**src/rtl/weight_acquire_pkg.sv**
```systemverilog
// Shared types and defaults for the load-cell weight acquisition path.
package weight_acquire_pkg;

    localparam int ADC_W          = 16;
    localparam int AVG_LOG2_DEF   = 2;
    localparam int STABLE_CNT_DEF = 8;
    localparam int STABLE_TOL_DEF = 2;

    typedef enum logic [1:0] {
        ST_FILL = 2'd0,
        ST_RUN  = 2'd1,
        ST_TARE = 2'd2
    } state_t;

    function automatic logic [ADC_W-1:0] abs_diff(input logic [ADC_W-1:0] a,
                                                  input logic [ADC_W-1:0] b);
        return (a >= b) ? (a - b) : (b - a);
    endfunction

endpackage

```
**src/rtl/weight_avg.sv**
```systemverilog
// Moving-average window over the last 2^AVG_LOG2 accepted samples.
module weight_avg
    import weight_acquire_pkg::*;
#(
    parameter int AVG_LOG2 = AVG_LOG2_DEF
) (
    input  logic             clk,
    input  logic             rst,
    input  logic             i_valid,
    input  logic [ADC_W-1:0] i_data,
    output logic [ADC_W-1:0] o_avg,
    output logic             o_fill_done
);
    localparam int N     = 1 << AVG_LOG2;
    localparam int SUM_W = ADC_W + AVG_LOG2;

    logic [N-1:0][ADC_W-1:0] r_win;
    logic [SUM_W-1:0]        r_sum;
    logic [AVG_LOG2:0]       r_cnt;
    logic                    r_full;

    // Empty slots hold zero, so the running sum stays exact while filling.
    always_ff @(posedge clk) begin
        if (rst) begin
            r_win  <= '0;
            r_sum  <= '0;
            r_cnt  <= '0;
            r_full <= 1'b0;
        end else if (i_valid) begin
            r_win[0] <= i_data;
            for (int i = 1; i < N; i++) r_win[i] <= r_win[i-1];
            r_sum <= r_sum + SUM_W'(i_data) - SUM_W'(r_win[N-1]);
            if (!r_full) begin
                r_cnt <= r_cnt + 1'b1;
                if (r_cnt == (AVG_LOG2+1)'(N-1)) r_full <= 1'b1;
            end
        end
    end

    assign o_avg       = r_sum[SUM_W-1:AVG_LOG2];
    assign o_fill_done = i_valid && !r_full && (r_cnt == (AVG_LOG2+1)'(N-1));

endmodule

```
**src/rtl/weight_acquire.sv**
```systemverilog
// Averaged, tared net weight with a settle detector, one cycle behind each sample.
module weight_acquire
    import weight_acquire_pkg::*;
#(
    parameter int AVG_LOG2   = AVG_LOG2_DEF,
    parameter int STABLE_CNT = STABLE_CNT_DEF,
    parameter int STABLE_TOL = STABLE_TOL_DEF
) (
    input  logic             clk,
    input  logic             rst,
    input  logic [ADC_W-1:0] adc_data,
    input  logic             adc_valid,
    input  logic             tare_req,
    output logic [ADC_W-1:0] weight_kg,
    output logic             weight_valid,
    output logic             weight_stable,
    output logic             tare_busy
);
    localparam int CW = $clog2(STABLE_CNT + 1);

    state_t           r_state;
    logic             r_pend;
    logic [ADC_W-1:0] r_offset;
    logic [ADC_W-1:0] r_prev;
    logic             r_have_prev;
    logic [CW-1:0]    r_cnt;
    logic [ADC_W-1:0] r_kg;
    logic             r_valid;
    logic             r_stable;
    logic             r_busy;

    logic [ADC_W-1:0] w_avg;
    logic             w_fill_done;
    logic [ADC_W-1:0] w_net;
    logic [CW-1:0]    w_cnt_nxt;

    weight_avg #(.AVG_LOG2(AVG_LOG2)) u_avg (
        .clk         (clk),
        .rst         (rst),
        .i_valid     (adc_valid),
        .i_data      (adc_data),
        .o_avg       (w_avg),
        .o_fill_done (w_fill_done)
    );

    always_comb begin
        w_net     = (w_avg >= r_offset) ? (w_avg - r_offset) : '0;
        w_cnt_nxt = '0;
        if (r_have_prev && abs_diff(w_net, r_prev) <= ADC_W'(STABLE_TOL))
            w_cnt_nxt = (r_cnt == CW'(STABLE_CNT)) ? r_cnt : r_cnt + 1'b1;
    end

    // r_pend marks that the average was updated by a sample on the previous edge.
    always_ff @(posedge clk) begin
        if (rst) begin
            r_state     <= ST_FILL;
            r_pend      <= 1'b0;
            r_offset    <= '0;
            r_prev      <= '0;
            r_have_prev <= 1'b0;
            r_cnt       <= '0;
            r_kg        <= '0;
            r_valid     <= 1'b0;
            r_stable    <= 1'b0;
            r_busy      <= 1'b0;
        end else begin
            r_valid <= 1'b0;
            if (r_pend) begin
                r_valid     <= 1'b1;
                r_have_prev <= 1'b1;
                if (r_state == ST_TARE) begin
                    r_offset <= w_avg;
                    r_kg     <= '0;
                    r_prev   <= '0;
                    r_cnt    <= '0;
                    r_stable <= 1'b0;
                end else begin
                    r_kg     <= w_net;
                    r_prev   <= w_net;
                    r_cnt    <= w_cnt_nxt;
                    r_stable <= (w_cnt_nxt == CW'(STABLE_CNT));
                end
            end
            case (r_state)
                ST_FILL: begin
                    r_pend <= w_fill_done;
                    if (tare_req) r_busy <= 1'b1;
                    if (w_fill_done) r_state <= (r_busy || tare_req) ? ST_TARE : ST_RUN;
                end
                ST_RUN: begin
                    r_pend <= adc_valid;
                    if (tare_req) begin
                        r_state <= ST_TARE;
                        r_busy  <= 1'b1;
                    end
                end
                ST_TARE: begin
                    r_pend <= adc_valid;
                    if (r_pend) begin
                        r_state <= ST_RUN;
                        r_busy  <= 1'b0;
                    end
                end
                default: r_state <= ST_FILL;
            endcase
        end
    end

    assign weight_kg     = r_kg;
    assign weight_valid  = r_valid;
    assign weight_stable = r_stable;
    assign tare_busy     = r_busy;

endmodule

```
**config.mk**
```make
export PLATFORM = ihp-sg13g2
export DESIGN_NAME = weight_acquire
export DESIGN_NICKNAME = d
export VERILOG_FILES = /design/src/rtl/weight_acquire_pkg.sv /design/src/rtl/weight_avg.sv /design/src/rtl/weight_acquire.sv
export SDC_FILE = /design/constraint.sdc
export NUM_CORES = 1
export LEC_CHECK = 0
export BUFFER_PORTS_ARGS = -buffer_cell sg13g2_buf_2
export CAP_MARGIN = 40
export CORE_ASPECT_RATIO = 1.75
export CORE_MARGIN = 20
export CORE_UTILIZATION = 50
export CTS_CLUSTER_DIAMETER = 30
export DETAILED_ROUTE_END_ITERATION = 8
export GPL_ROUTABILITY_DRIVEN = 0
export GPL_TIMING_DRIVEN = 0
export PLACE_DENSITY = 0.8
export SLEW_MARGIN = 10
export SYNTH_ARGS = -nofsm -noshare
export SYNTH_HDL_FRONTEND = slang
export SYNTH_SLANG_ARGS = --single-unit
```
**constraint.sdc**
```tcl
create_clock -name clk -period 3.1 [get_ports clk]
set_input_delay 0.155 -clock clk [delete_from_list [all_inputs] [get_ports clk]]
set_output_delay 0.155 -clock clk [all_outputs]
set_load 0.02 [all_outputs]
```
==> results of run 1 <==
-- registers in the layout, indices dropped and copies added (netlist names) --
name	cells
r_state	2
r_cnt	4
weight_valid	1
weight_kg	16
u_avg.r_cnt	3
r_have_prev	1
weight_stable	1
u_avg.r_sum	18
tare_busy	1
u_avg.r_full	1
r_pend	1
u_avg.r_win	64
r_offset	16
-- where the power goes --
part / total (mW) / switching, mW / internal, mW
clock network: 2.18 / 0.648 / 1.53
logic: 6.47 / 3.54 / 2.94
registers: 2.44 / 0.0339 / 2.41
-- cells in the final DEF, fill, tap and decap left out, types with 48 or more instances in the layout --
cell type	count
buf_1	287
xnor2_1	75
o21ai_1	105
nand2_1	270
buf_8	52
buf_2	81
a221oi_1	48
dfrbpq_1	123
inv_1	58
tiehi	129
nor2_1	161
nand2b_1	54
a21oi_1	178
-- cell usage after synthesis, types with 5 or more instances --
library cell	n	share of area (%)
or4_1	9	0.60
or2_1	20	0.84
and3_1	9	0.53
nor3_1	43	1.8
o21ai_1	105	4.4
buf_8	14	1.5
and2_1	33	1.4
xnor2_1	75	5.0
xor2_1	25	1.7
or3_1	9	0.53
a221oi_1	48	3.2
nand2b_1	56	2.4
a22oi_1	39	2.0
buf_2	29	1.2
a21oi_1	185	7.8
nand4_1	27	1.4
nor2_1	163	5.5
nor2b_1	48	2.0
nand2_1	273	9.2
nor4_2	5	0.50
and4_1	8	0.54
mux2_1	14	1.2
dfrbpq_1	129	29
nor4_1	29	1.5
nand3b_1	7	0.41
a21o_1	37	2.2
nand3_1	42	1.8
inv_1	57	1.4
buf_4	26	1.7
buf_1	144	4.8
-- worst max-delay path, delay by kind of cell, from the launching register on --
| family | cells | cell delay (ps) |
|---|---|---|
| compound gates | 5 | 800 |
| xor+xnor | 1 | 100 |
| buf+inv | 11 | 1190 |
| flops | 1 | 160 |
| mux | 1 | 190 |
| simple gates | 9 | 1220 |
-- per-stage QoR --
step	hold WS [ps]	setup WS, ps
floorplan	265	-65.9
CTS	0.559	-824
finish	29.7	-686
global route	11.1	-832
global placement	283	-1030
detailed placement	287	-1560
-- area by class of cell --
type / count / share of cell area [%]
Multi-Input combinational cell: 1324 / 49.5
Timing Repair Buffer: 239 / 8.52
Clock inverter: 1 / 0.0206
Tie cell: 129 / 3.55
Inverter: 59 / 1.24
Buffer: 198 / 7.50
Clock buffer: 50 / 5.72
Sequential cell: 129 / 24.0
-- routing by layer --
metal | global-route usage (%) | up-vias
Metal4 | 2.93 | 17
Metal3 | 11.6 | 928
Metal2 | 32.4 | 6104
Metal1 | - | 6618
Metal5 | 0 | -
-- cell families after synthesis --
logic type                after synthesis  synth area share [%]
muxes                                  17                  1.45
buffers and inverters                 275                  11.5
other                                   1                0.0336
AOI/OAI and AO/OA                     417                  19.7
DFF                                   129                  29.3
and+or+nand+nor                       790                  31.3
xor gates and xnor gates              100                  6.72
-- worst min path at each step --
| stage | start | end | slack (ps) | depth (start not counted) |
|---|---|---|---|---|
| floorplan | adc_data[10] | u_avg.r_win[10] | 260 | 2 |
| global placement | u_avg.r_full | u_avg.r_full | 280 | 2 |
| detailed placement | u_avg.r_win[33] | u_avg.r_win[49] | 290 | 2 |
| CTS | adc_data[9] | u_avg.r_win[9] | 0.6 | 3 |
| global route | adc_data[9] | u_avg.r_win[9] | 10 | 3 |
| finish | adc_data[9] | u_avg.r_win[9] | 30 | 3 |
-- timing repair --
action                                 CTS  global route
gates resized for setup                 59            69
hold buffers                             9             0
pin swaps                               39            60
setup endpoints to repair               21            19
endpoints found under the hold margin    9             0
setup buffers                           54            71
==> flow_summary_export.csv, run 1 <==
group,metric,value,unit
outcome,status,"finished, violations left",
outcome,violations,"fanout limit, setup timing",
drt,drt_wl_total,52800,µm
timing,report.final.hold_viol_count,0,
cells_and_area,regArea,6330,µm²
drt,metal3_length,16200,µm
drt,top_layer_used,"Metal5",
cells_and_area,finish.utilization,62.0,%
cells_and_area,stdcell_count,2129,
timing,fanout_violations,1,
synth,ys.flop_type,"dfrbpq_1",
setup_path,r2r_start,"r_offset[8]",
setup_path,start_kind,"register",
global_routing,grt_max_degree,17,
die,core_area,42600,µm²
clock_tree,clock_latency,380,ps
timing,relSlewSlack,83.3,%
drt,wl_metal2,27800,µm
timing,tightest_slew,418,ps
pwr,cellPowerDensity,420,nW/µm²
pwr,ir_drop,8.57,mV
die,die_height,315,µm
setup_path,critical_path_class,"reg2reg",
drt,ant_nets,0,
place,placed_area,23400,µm²
die,rows,72,
timing,setup_tns,-3360,ps
place,dp_cells,1967,
setup_path,crit_top_cell,"buf_2",
setup_path,crit_path_end,"r_cnt[2]",
timing,grt_setup_unrepaired,"yes",
die,start_util,50.7,%
clock_tree,cts.sinks,129,
die,die_area,62100,µm²
timing,max_freq,0.264,GHz
pwr,total_power,11.1,mW
clock_tree,clock_path_buffers,3,
timing,fin_crit_sh,122,%
cells_and_area,fillers,2316,
setup_path,crit_slowest_cell,"nand4_1",
global_routing,grt_overflow_total,0,
global_routing,grt_pass1_wl,79500,µm
cells_and_area,syn2layout_area_growth,22.3,%
setup_path,cp.arrival,4040,ps
setup_path,r2r_cells,27,
clock_tree,clkTransAtPathRegs,20,ps
setup_path,required,3360,ps
die,io_pins,39,
synth,avgSynthCellArea,12.5,µm²
place,dp_hpwl,40700,µm
synth,ys_seq_area_share,29.3,%
drt,routed_via_density,6.42,
cells_and_area,design_area,26400,µm²
timing,min_period,3790,ps
clock_tree,cts_tree,"built",
clock_tree,h-tree-depth,5,
synth,synth_cell_type_count,41,
synth,yosys_warnings,1,
timing,clock_skew,15.9,ps
drt,drtPass1Iterations,5,
cells_and_area,drive_gt1_share,12.3,%
setup_path,cp-end-kind,"register",
drt,drt_iter0_drc,1259,
drt,wl_per_cell,24.8,µm
synth,ys_ff_latch,129,
cells_and_area,nets,2149,
clock_tree,root_buffer,"buf_8",
drt,drc,0,
drt,vias,13700,
global_routing,antenna_found_initial,0,
synth,synth_cells,1729,
die,tapCellCount,0,
die,fp.dieW,197,µm
place,port_buffers,28,
setup_path,critPathMaxStageDelay,300,ps
pwr,p_leak,1160,nW
cells_and_area,n_antenna_cell,0,
global_routing,track_usage,11.0,%
timing,setup_ws,-686,ps
global_routing,grt_pass1_vias,11900,
setup_path,cp_max_fo,8,
cells_and_area,multi_input_area,13100,µm²
synth,netlist_area,21600,µm²
setup_path,r2r_slack,-690,ps
flow_run,drv_cap,0,
drt,metal4_wirelength,8670,µm
timing,slew_viol_final,0,
clock_tree,numCtsBuffers,49,
setup_path,cp-startpoint,"r_offset[8]",
timing,setup_viol,6,
hold_path,hold_path_class,"in2reg",
setup_path,r2r_end,"r_cnt[2]",
No activity file was read; power rests on OpenSTA's default activity.
==> run 2, diff against run 1 <==
--- a/config.mk
+++ b/config.mk
@@ -18,4 +18,5 @@
 export SLEW_MARGIN = 10
 export SYNTH_ARGS = -nofsm -noshare
 export SYNTH_HDL_FRONTEND = slang
+export SYNTH_HIERARCHICAL = 1
 export SYNTH_SLANG_ARGS = --single-unit
==> run 2 against run 1 <==
  * The flow still finishes with violations (fanout limit, setup timing)
  * Largest cell class unchanged
  * Clock skew shrank 4.4 ps
  * Register-to-register slack better by 180 ps
  * Area after synthesis decreased by 2.6%
  * Flip-flop and latch count unchanged
  * Routed wire length is 2.1% lower
  * Core utilization is 0.43 points higher
  * Synthesized cell count fell by 5.9%
  * Cell area is 1.9% lower
==> flow_summary_export.csv, run 2 <==
group,metric,value,unit
die,start_util,50.7,%
timing,fanout_violations,1,
hold_path,holdPathStages,3,
timing,max_freq,0.277,GHz
synth,yosysTopAreaCellShare,30.0,%
setup_path,crit_top_cell,"buf_2",
global_routing,grt_max_degree,17,
clock_tree,clock_latency,370,ps
setup_path,r2r_cells,27,
global_routing,antenna_found_initial,0,
timing,clock_skew,11.5,ps
clock_tree,numCtsBuffers,49,
clock_tree,root_buffer,"buf_8",
setup_path,r2r_slack,-510,ps
timing,min_period,3610,ps
place,port_buffers,30,
global_routing,grt_pass1_wl,78100,µm
timing,report.final.hold_viol_count,0,
timing,fin_crit_sh,116,%
timing,relSlewSlack,85.6,%
flow_run,drv_cap,0,
synth,ys.flop_type,"dfrbpq_1",
hold_path,whs_endpoint,"u_avg/r_win[3]",
hold_path,hold_path_class,"in2reg",
cells_and_area,nets,2042,
outcome,violations,"fanout limit, setup timing",
setup_path,required,3340,ps
timing,setup_ws,-509,ps
synth,avgSynthCellArea,12.9,µm²
drt,wl_per_cell,25.6,µm
cells_and_area,syn2layout_area_growth,23.1,%
synth,synthMuxAreaShare,0.776,%
drt,drtPass1Iterations,5,
setup_path,r2r_end,"r_cnt[2]",
cells_and_area,multi_input_area,12900,µm²
drt,metal4_wirelength,8680,µm
clock_tree,clock_path_buffers,3,
hold_path,min_from,"adc_data[3]",
clock_tree,h-tree-depth,5,
pwr,cellPowerDensity,452,nW/µm²
cells_and_area,largestRegisters,"u_avg/r_win (64), u_avg/r_sum (18)",
die,fp.dieW,195,µm
drt,wl_metal2,26900,µm
clock_tree,cts.sinks,129,
timing,slew_viol_final,0,
synth,ys_seq_area_share,30.0,%
synth,netlist_top_cells_area,"dfrbpq_1 30%, nand2_1 8.3%, a21oi_1 7.3%",
timing,tightest_slew,361,ps
pwr,total_power,11.7,mW
die,rows,71,
timing,setup_viol,5,
synth,ys_top_cells_by_count,"240 x nand2_1, 170 x a21oi_1, 131 x nor2_1",
setup_path,critPathMaxStageDelay,260,ps
setup_path,r2r_start,"r_offset[12]",
synth,yosysMostFrequentCell,"nand2_1",
timing,grt_setup_unrepaired,"yes",
die,die_area,60700,µm²
drt,drc,0,
setup_path,crit_slowest_cell,"or4_1",
cells_and_area,drive_gt1_share,14.5,%
setup_path,start_kind,"register",
synth,synthSimpleGateAreaFrac,32.4,%
cells_and_area,finish.utilization,62.4,%
clock_tree,cts_tree,"built",
synth,yosysTopAreaCell,"dfrbpq_1",
cells_and_area,final_cell_mix,"238 x nand2_1, 222 x buf_1, 160 x a21oi_1",
cells_and_area,regArea,6340,µm²
pwr,p_leak,1140,nW
place,pre_cts_slack,-1380,ps
drt,routed_via_density,6.51,
synth,synth_comb_area_leader,"simple AND/OR/NAND/NOR gates",
synth,ys_ff_latch,129,
cells_and_area,largest_reg_flops,64,
setup_path,cp-end-kind,"register",
drt,vias,13200,
synth,synth_cell_type_count,45,
cells_and_area,max_flop_register,"u_avg/r_win",
die,die_height,311,µm
cells_and_area,n_antenna_cell,0,
synth,synth_cells,1627,
drt,top_layer_used,"Metal5",
drt,drt_iter0_drc,1036,
setup_path,cp_max_fo,8,
setup_path,critical_path_class,"reg2reg",
synth,synth-compound-area-share,19.7,%
cells_and_area,fillers,2174,
die,tapCellCount,0,
die,io_pins,39,
pwr,ir_drop,7.45,mV
timing,whs,28.6,ps
outcome,status,"finished, violations left",
cells_and_area,final_common_cell,"nand2_1",
place,dp_hpwl,39700,µm
global_routing,track_usage,11.0,%
global_routing,grt_overflow_total,0,
setup_path,cp.arrival,3850,ps
drt,drt_wl_total,51700,µm
drt,metal3_length,16000,µm
die,core_area,41500,µm²
clock_tree,clkTransAtPathRegs,20,ps
drt,ant_nets,0,
synth,netlist_area,21000,µm²
global_routing,grt_pass1_vias,11600,
synth,yosys.area_share.xor_xnor,7.45,%
synth,yosys_warnings,4,
-- run 2: cell types whose count changed after synthesis, moves of 7 or more --
cell,before,now
a21oi_1,185,170
xnor2_1,75,82
nand2_1,273,240
nand3_1,42,54
buf_2,29,16
buf_1,144,89
a221oi_1,48,41
nor4_1,29,8
nor2_1,163,131
or3_1,9,18
o21ai_1,105,113
-- run 2: layout make-up --
class                   count  share of cell area (%)
plain buffers             139                    6.24
clock buffers              50                    5.84
clock inverters             1                  0.0210
inverters                  57                    1.25
multi-input cells        1284                    49.7
flip-flops and latches    129                    24.5
tie cells                 129                    3.62
repair buffers            233                    8.88
-- run 2: logic make-up after synthesis --
| logic type | Yosys count |
|---|---|
| xor gates and xnor gates | 108 |
| buffers and inverters | 212 |
| AOI/OAI and AO/OA | 405 |
| DFF | 129 |
| other | 2 |
| and+or+nand+nor | 762 |
| muxes | 9 |
-- run 2: worst max-delay path, delay by kind of cell (launching register included) --
family          cells  cell delay (ps)
simple gates        6              950
buf+inv            10              990
xor+xnor            2              270
compound gates      9             1100
flops               1              160
-- run 2: metal layers --
layer   vias up  GRT usage (%)
Metal5        -              0
Metal4       43           3.72
Metal3      972           11.5
Metal2     5816           31.4
Metal1     6336              -
-- run 2: power by group --
group          total (mW)  switching (mW)  internal (mW)
clock network        2.17           0.640           1.53
logic                7.06            3.83           3.23
registers            2.48          0.0813           2.40
total                11.7            4.55           7.16
-- run 2: what timing repair did --
action	4_1_cts	5_1_grt
hold endpoints to repair	18	0
setup endpoints to repair	18	14
pin swaps	63	71
hold buffers	14	0
gates cloned	0	0
gates resized for setup	74	47
setup buffers	78	41
-- run 2: through the flow --
step / instances / cell area, µm² / TNS, ps
2_1_floorplan: 1754 / 22000 / -168
3_3_place_gp: 1784 / 22300 / -4230
3_5_place_dp: 1859 / 22800 / -13200
4_1_cts: 1991 / 25500 / -2230
5_1_grt: 2022 / 25900 / -3340
6_report: 2022 / 25900 / -2460
-- run 2: worst max path at each step --
stage                     from  depth (start not counted)  slack (ps)       endpoint
3_5_place_dp   u_avg/r_sum[11]                         26       -1380       r_cnt[2]
6_report          r_offset[12]                         27        -510       r_cnt[2]
3_3_place_gp    u_avg/r_sum[8]                         23        -870  weight_stable
5_1_grt            r_offset[0]                         27        -690  weight_stable
2_1_floorplan   u_avg/r_sum[2]                         24         -40  weight_stable
4_1_cts            r_offset[0]                         27        -470       r_cnt[2]
==> run 3, diff against run 2 <==
--- a/config.mk
+++ b/config.mk
@@ -15,6 +15,7 @@
 export GPL_ROUTABILITY_DRIVEN = 0
 export GPL_TIMING_DRIVEN = 0
 export PLACE_DENSITY = 0.8
+export SETUP_SLACK_MARGIN = 0.05
 export SLEW_MARGIN = 10
 export SYNTH_ARGS = -nofsm -noshare
 export SYNTH_HDL_FRONTEND = slang
==> run 3 against run 2 <==
  * The run still ends with fanout limit, setup timing unresolved
  * Maximum frequency decreased by 3.7%
  * Largest power group unchanged
  * Count of clock-buffer cells in the layout unchanged
  * Cell area about the same
  * Critical endpoint is now r_cnt[1]
==> flow_summary_export.csv, run 3 (synthesis results as in run 2) <==
group,metric,value,unit
setup_path,cp-end-kind,"register",
cells_and_area,final_cell_mix,"238 x nand2_1, 212 x buf_1, 159 x a21oi_1",
timing,min_period,3750,ps
clock_tree,cts.sinks,129,
cells_and_area,n_antenna_cell,0,
timing,tightest_slew,390,ps
cells_and_area,fillers,2183,
timing,report.final.hold_viol_count,0,
cells_and_area,final_common_cell,"nand2_1",
setup_path,r2r_start,"u_avg/r_sum[9]",
drt,drt_wl_total,51300,µm
cells_and_area,nets,2040,
drt,drt_iter0_drc,1047,
drt,drtPass1Iterations,5,
outcome,status,"finished, violations left",
drt,wl_per_cell,25.4,µm
pwr,cellPowerDensity,447,nW/µm²
die,io_pins,39,
cells_and_area,max_flop_register,"u_avg/r_win",
cells_and_area,syn2layout_area_growth,23.1,%
die,rows,71,
cells_and_area,largestRegisters,"u_avg/r_win (64), u_avg/r_sum (18)",
drt,routed_via_density,6.54,
clock_tree,cts_tree,"built",
timing,setup_tns,-3210,ps
place,dp_hpwl,39700,µm
flow_run,drv_cap,0,
outcome,violations,"fanout limit, setup timing",
die,tapCellCount,0,
drt,drc,0,
pwr,ir_drop,7.96,mV
timing,fin_crit_sh,121,%
timing,grt_setup_unrepaired,"yes",
drt,metal4_wirelength,8830,µm
drt,ant_nets,0,
cells_and_area,largest_reg_flops,64,
global_routing,grt_pass1_vias,11500,
timing,relSlewSlack,84.4,%
clock_tree,clock_path_buffers,3,
timing,fanout_violations,1,
hold_path,hold_path_class,"in2reg",
place,port_buffers,30,
die,core_area,41500,µm²
setup_path,r2r_slack,-650,ps
global_routing,grt_pass1_wl,77500,µm
setup_path,required,3350,ps
timing,setup_ws,-648,ps
clock_tree,root_buffer,"buf_8",
setup_path,crit_path_end,"r_cnt[1]",
setup_path,crit_slowest_cell,"xor2_1",
setup_path,r2r_end,"r_cnt[1]",
hold_path,min_from,"adc_data[3]",
timing,setup_viol,5,
cells_and_area,drive_gt1_share,14.7,%
drt,wl_metal2,26400,µm
pwr,p_leak,1140,nW
timing,slew_viol_final,0,
setup_path,cp_max_fo,8,
timing,max_freq,0.267,GHz
setup_path,cp.arrival,3990,ps
clock_tree,clock_latency,370,ps
drt,metal3_length,16000,µm
setup_path,r2r_cells,27,
setup_path,cp-startpoint,"u_avg/r_sum[9]",
clock_tree,numCtsBuffers,49,
global_routing,track_usage,10.9,%
clock_tree,clkTransAtPathRegs,20,ps
global_routing,grt_overflow_total,0,
setup_path,critPathMaxStageDelay,240,ps
global_routing,antenna_found_initial,0,
clock_tree,h-tree-depth,5,
global_routing,grt_max_degree,17,
die,fp.dieW,195,µm
die,die_area,60700,µm²
drt,vias,13200,
setup_path,critical_path_class,"reg2reg",
die,start_util,50.7,%
cells_and_area,finish.utilization,62.4,%
timing,clock_skew,12.1,ps
setup_path,start_kind,"register",
die,die_height,311,µm
[run 3: cell count changes in the layout (fill, tap and decap cells not counted), moves of 3 or more]
cell	delta
dfrbpq_2	-6
buf_4	+3
dfrbpq_1	+6
nand2b_2	+3
buf_1	-10
buf_2	+7
nand2b_1	-3
[run 3: critical path: cells and delay by family, from the launching register on]
kind / cells / cell delay (ps)
XOR/XNOR: 1 / 240
buffers and inverters: 10 / 1060
AND/OR/NAND/NOR: 9 / 1130
flip-flops: 1 / 180
AO/OA/AOI/OAI: 7 / 1010
[run 3: per-layer routing]
layer   global-route usage, %  up-vias  share of wire [%]
Metal1                      -     6331                  -
Metal2                   31.3     5872                 51
Metal3                   11.5      980                 31
Metal4                   3.47       23                 17
Metal5                      0        -               0.11
[run 3: report_power, final]
group	switching (mW)	internal [mW]	total, mW
Combinational	3.78	3.15	6.93
Sequential	0.0626	2.40	2.46
Clock	0.639	1.53	2.17
[run 3: area by class of cell]
class	instances	area, µm²	area share (%)
Inverter	57	323	1.25
Tie cell	129	936	3.62
Clock inverter	1	5.44	0.0210
Multi-Input combinational cell	1284	12900	49.8
Buffer	153	1800	6.94
Sequential cell	129	6330	24.4
Timing Repair Buffer	217	2100	8.12
Clock buffer	50	1510	5.84
[run 3: worst min-delay path by stage]
stage / to / slack (ps) / cells after the start
CTS: u_avg/r_win[3] / 0.8 / 3
floorplan: u_avg/r_win[10] / 260 / 2
global route: u_avg/r_win[3] / 10 / 3
finish: u_avg/r_win[3] / 30 / 3
global placement: u_avg/r_win[29] / 280 / 2
detailed placement: u_avg/r_win[29] / 280 / 2
[run 3: per-stage QoR]
step	power (mW)	hold slack (ps)	setup slack, ps	instances	instance area, µm²
finish	11.6	29.8	-648	2020	25900
global route	12.1	13.4	-778	2020	25900
CTS	10.9	0.779	-517	1975	25400
detailed placement	7.94	281	-1380	1859	22800
global placement	7.67	283	-868	1784	22300
floorplan	6.62	265	-42.5	1754	22000
[run 3: repair_timing]
item,CTS,global route
setup endpoints to repair,18,14
hold buffers,14,0
pin swaps,45,48
gates cloned,0,0
setup buffers,55,46
gates resized for setup,73,42
endpoints found under the hold margin,18,0
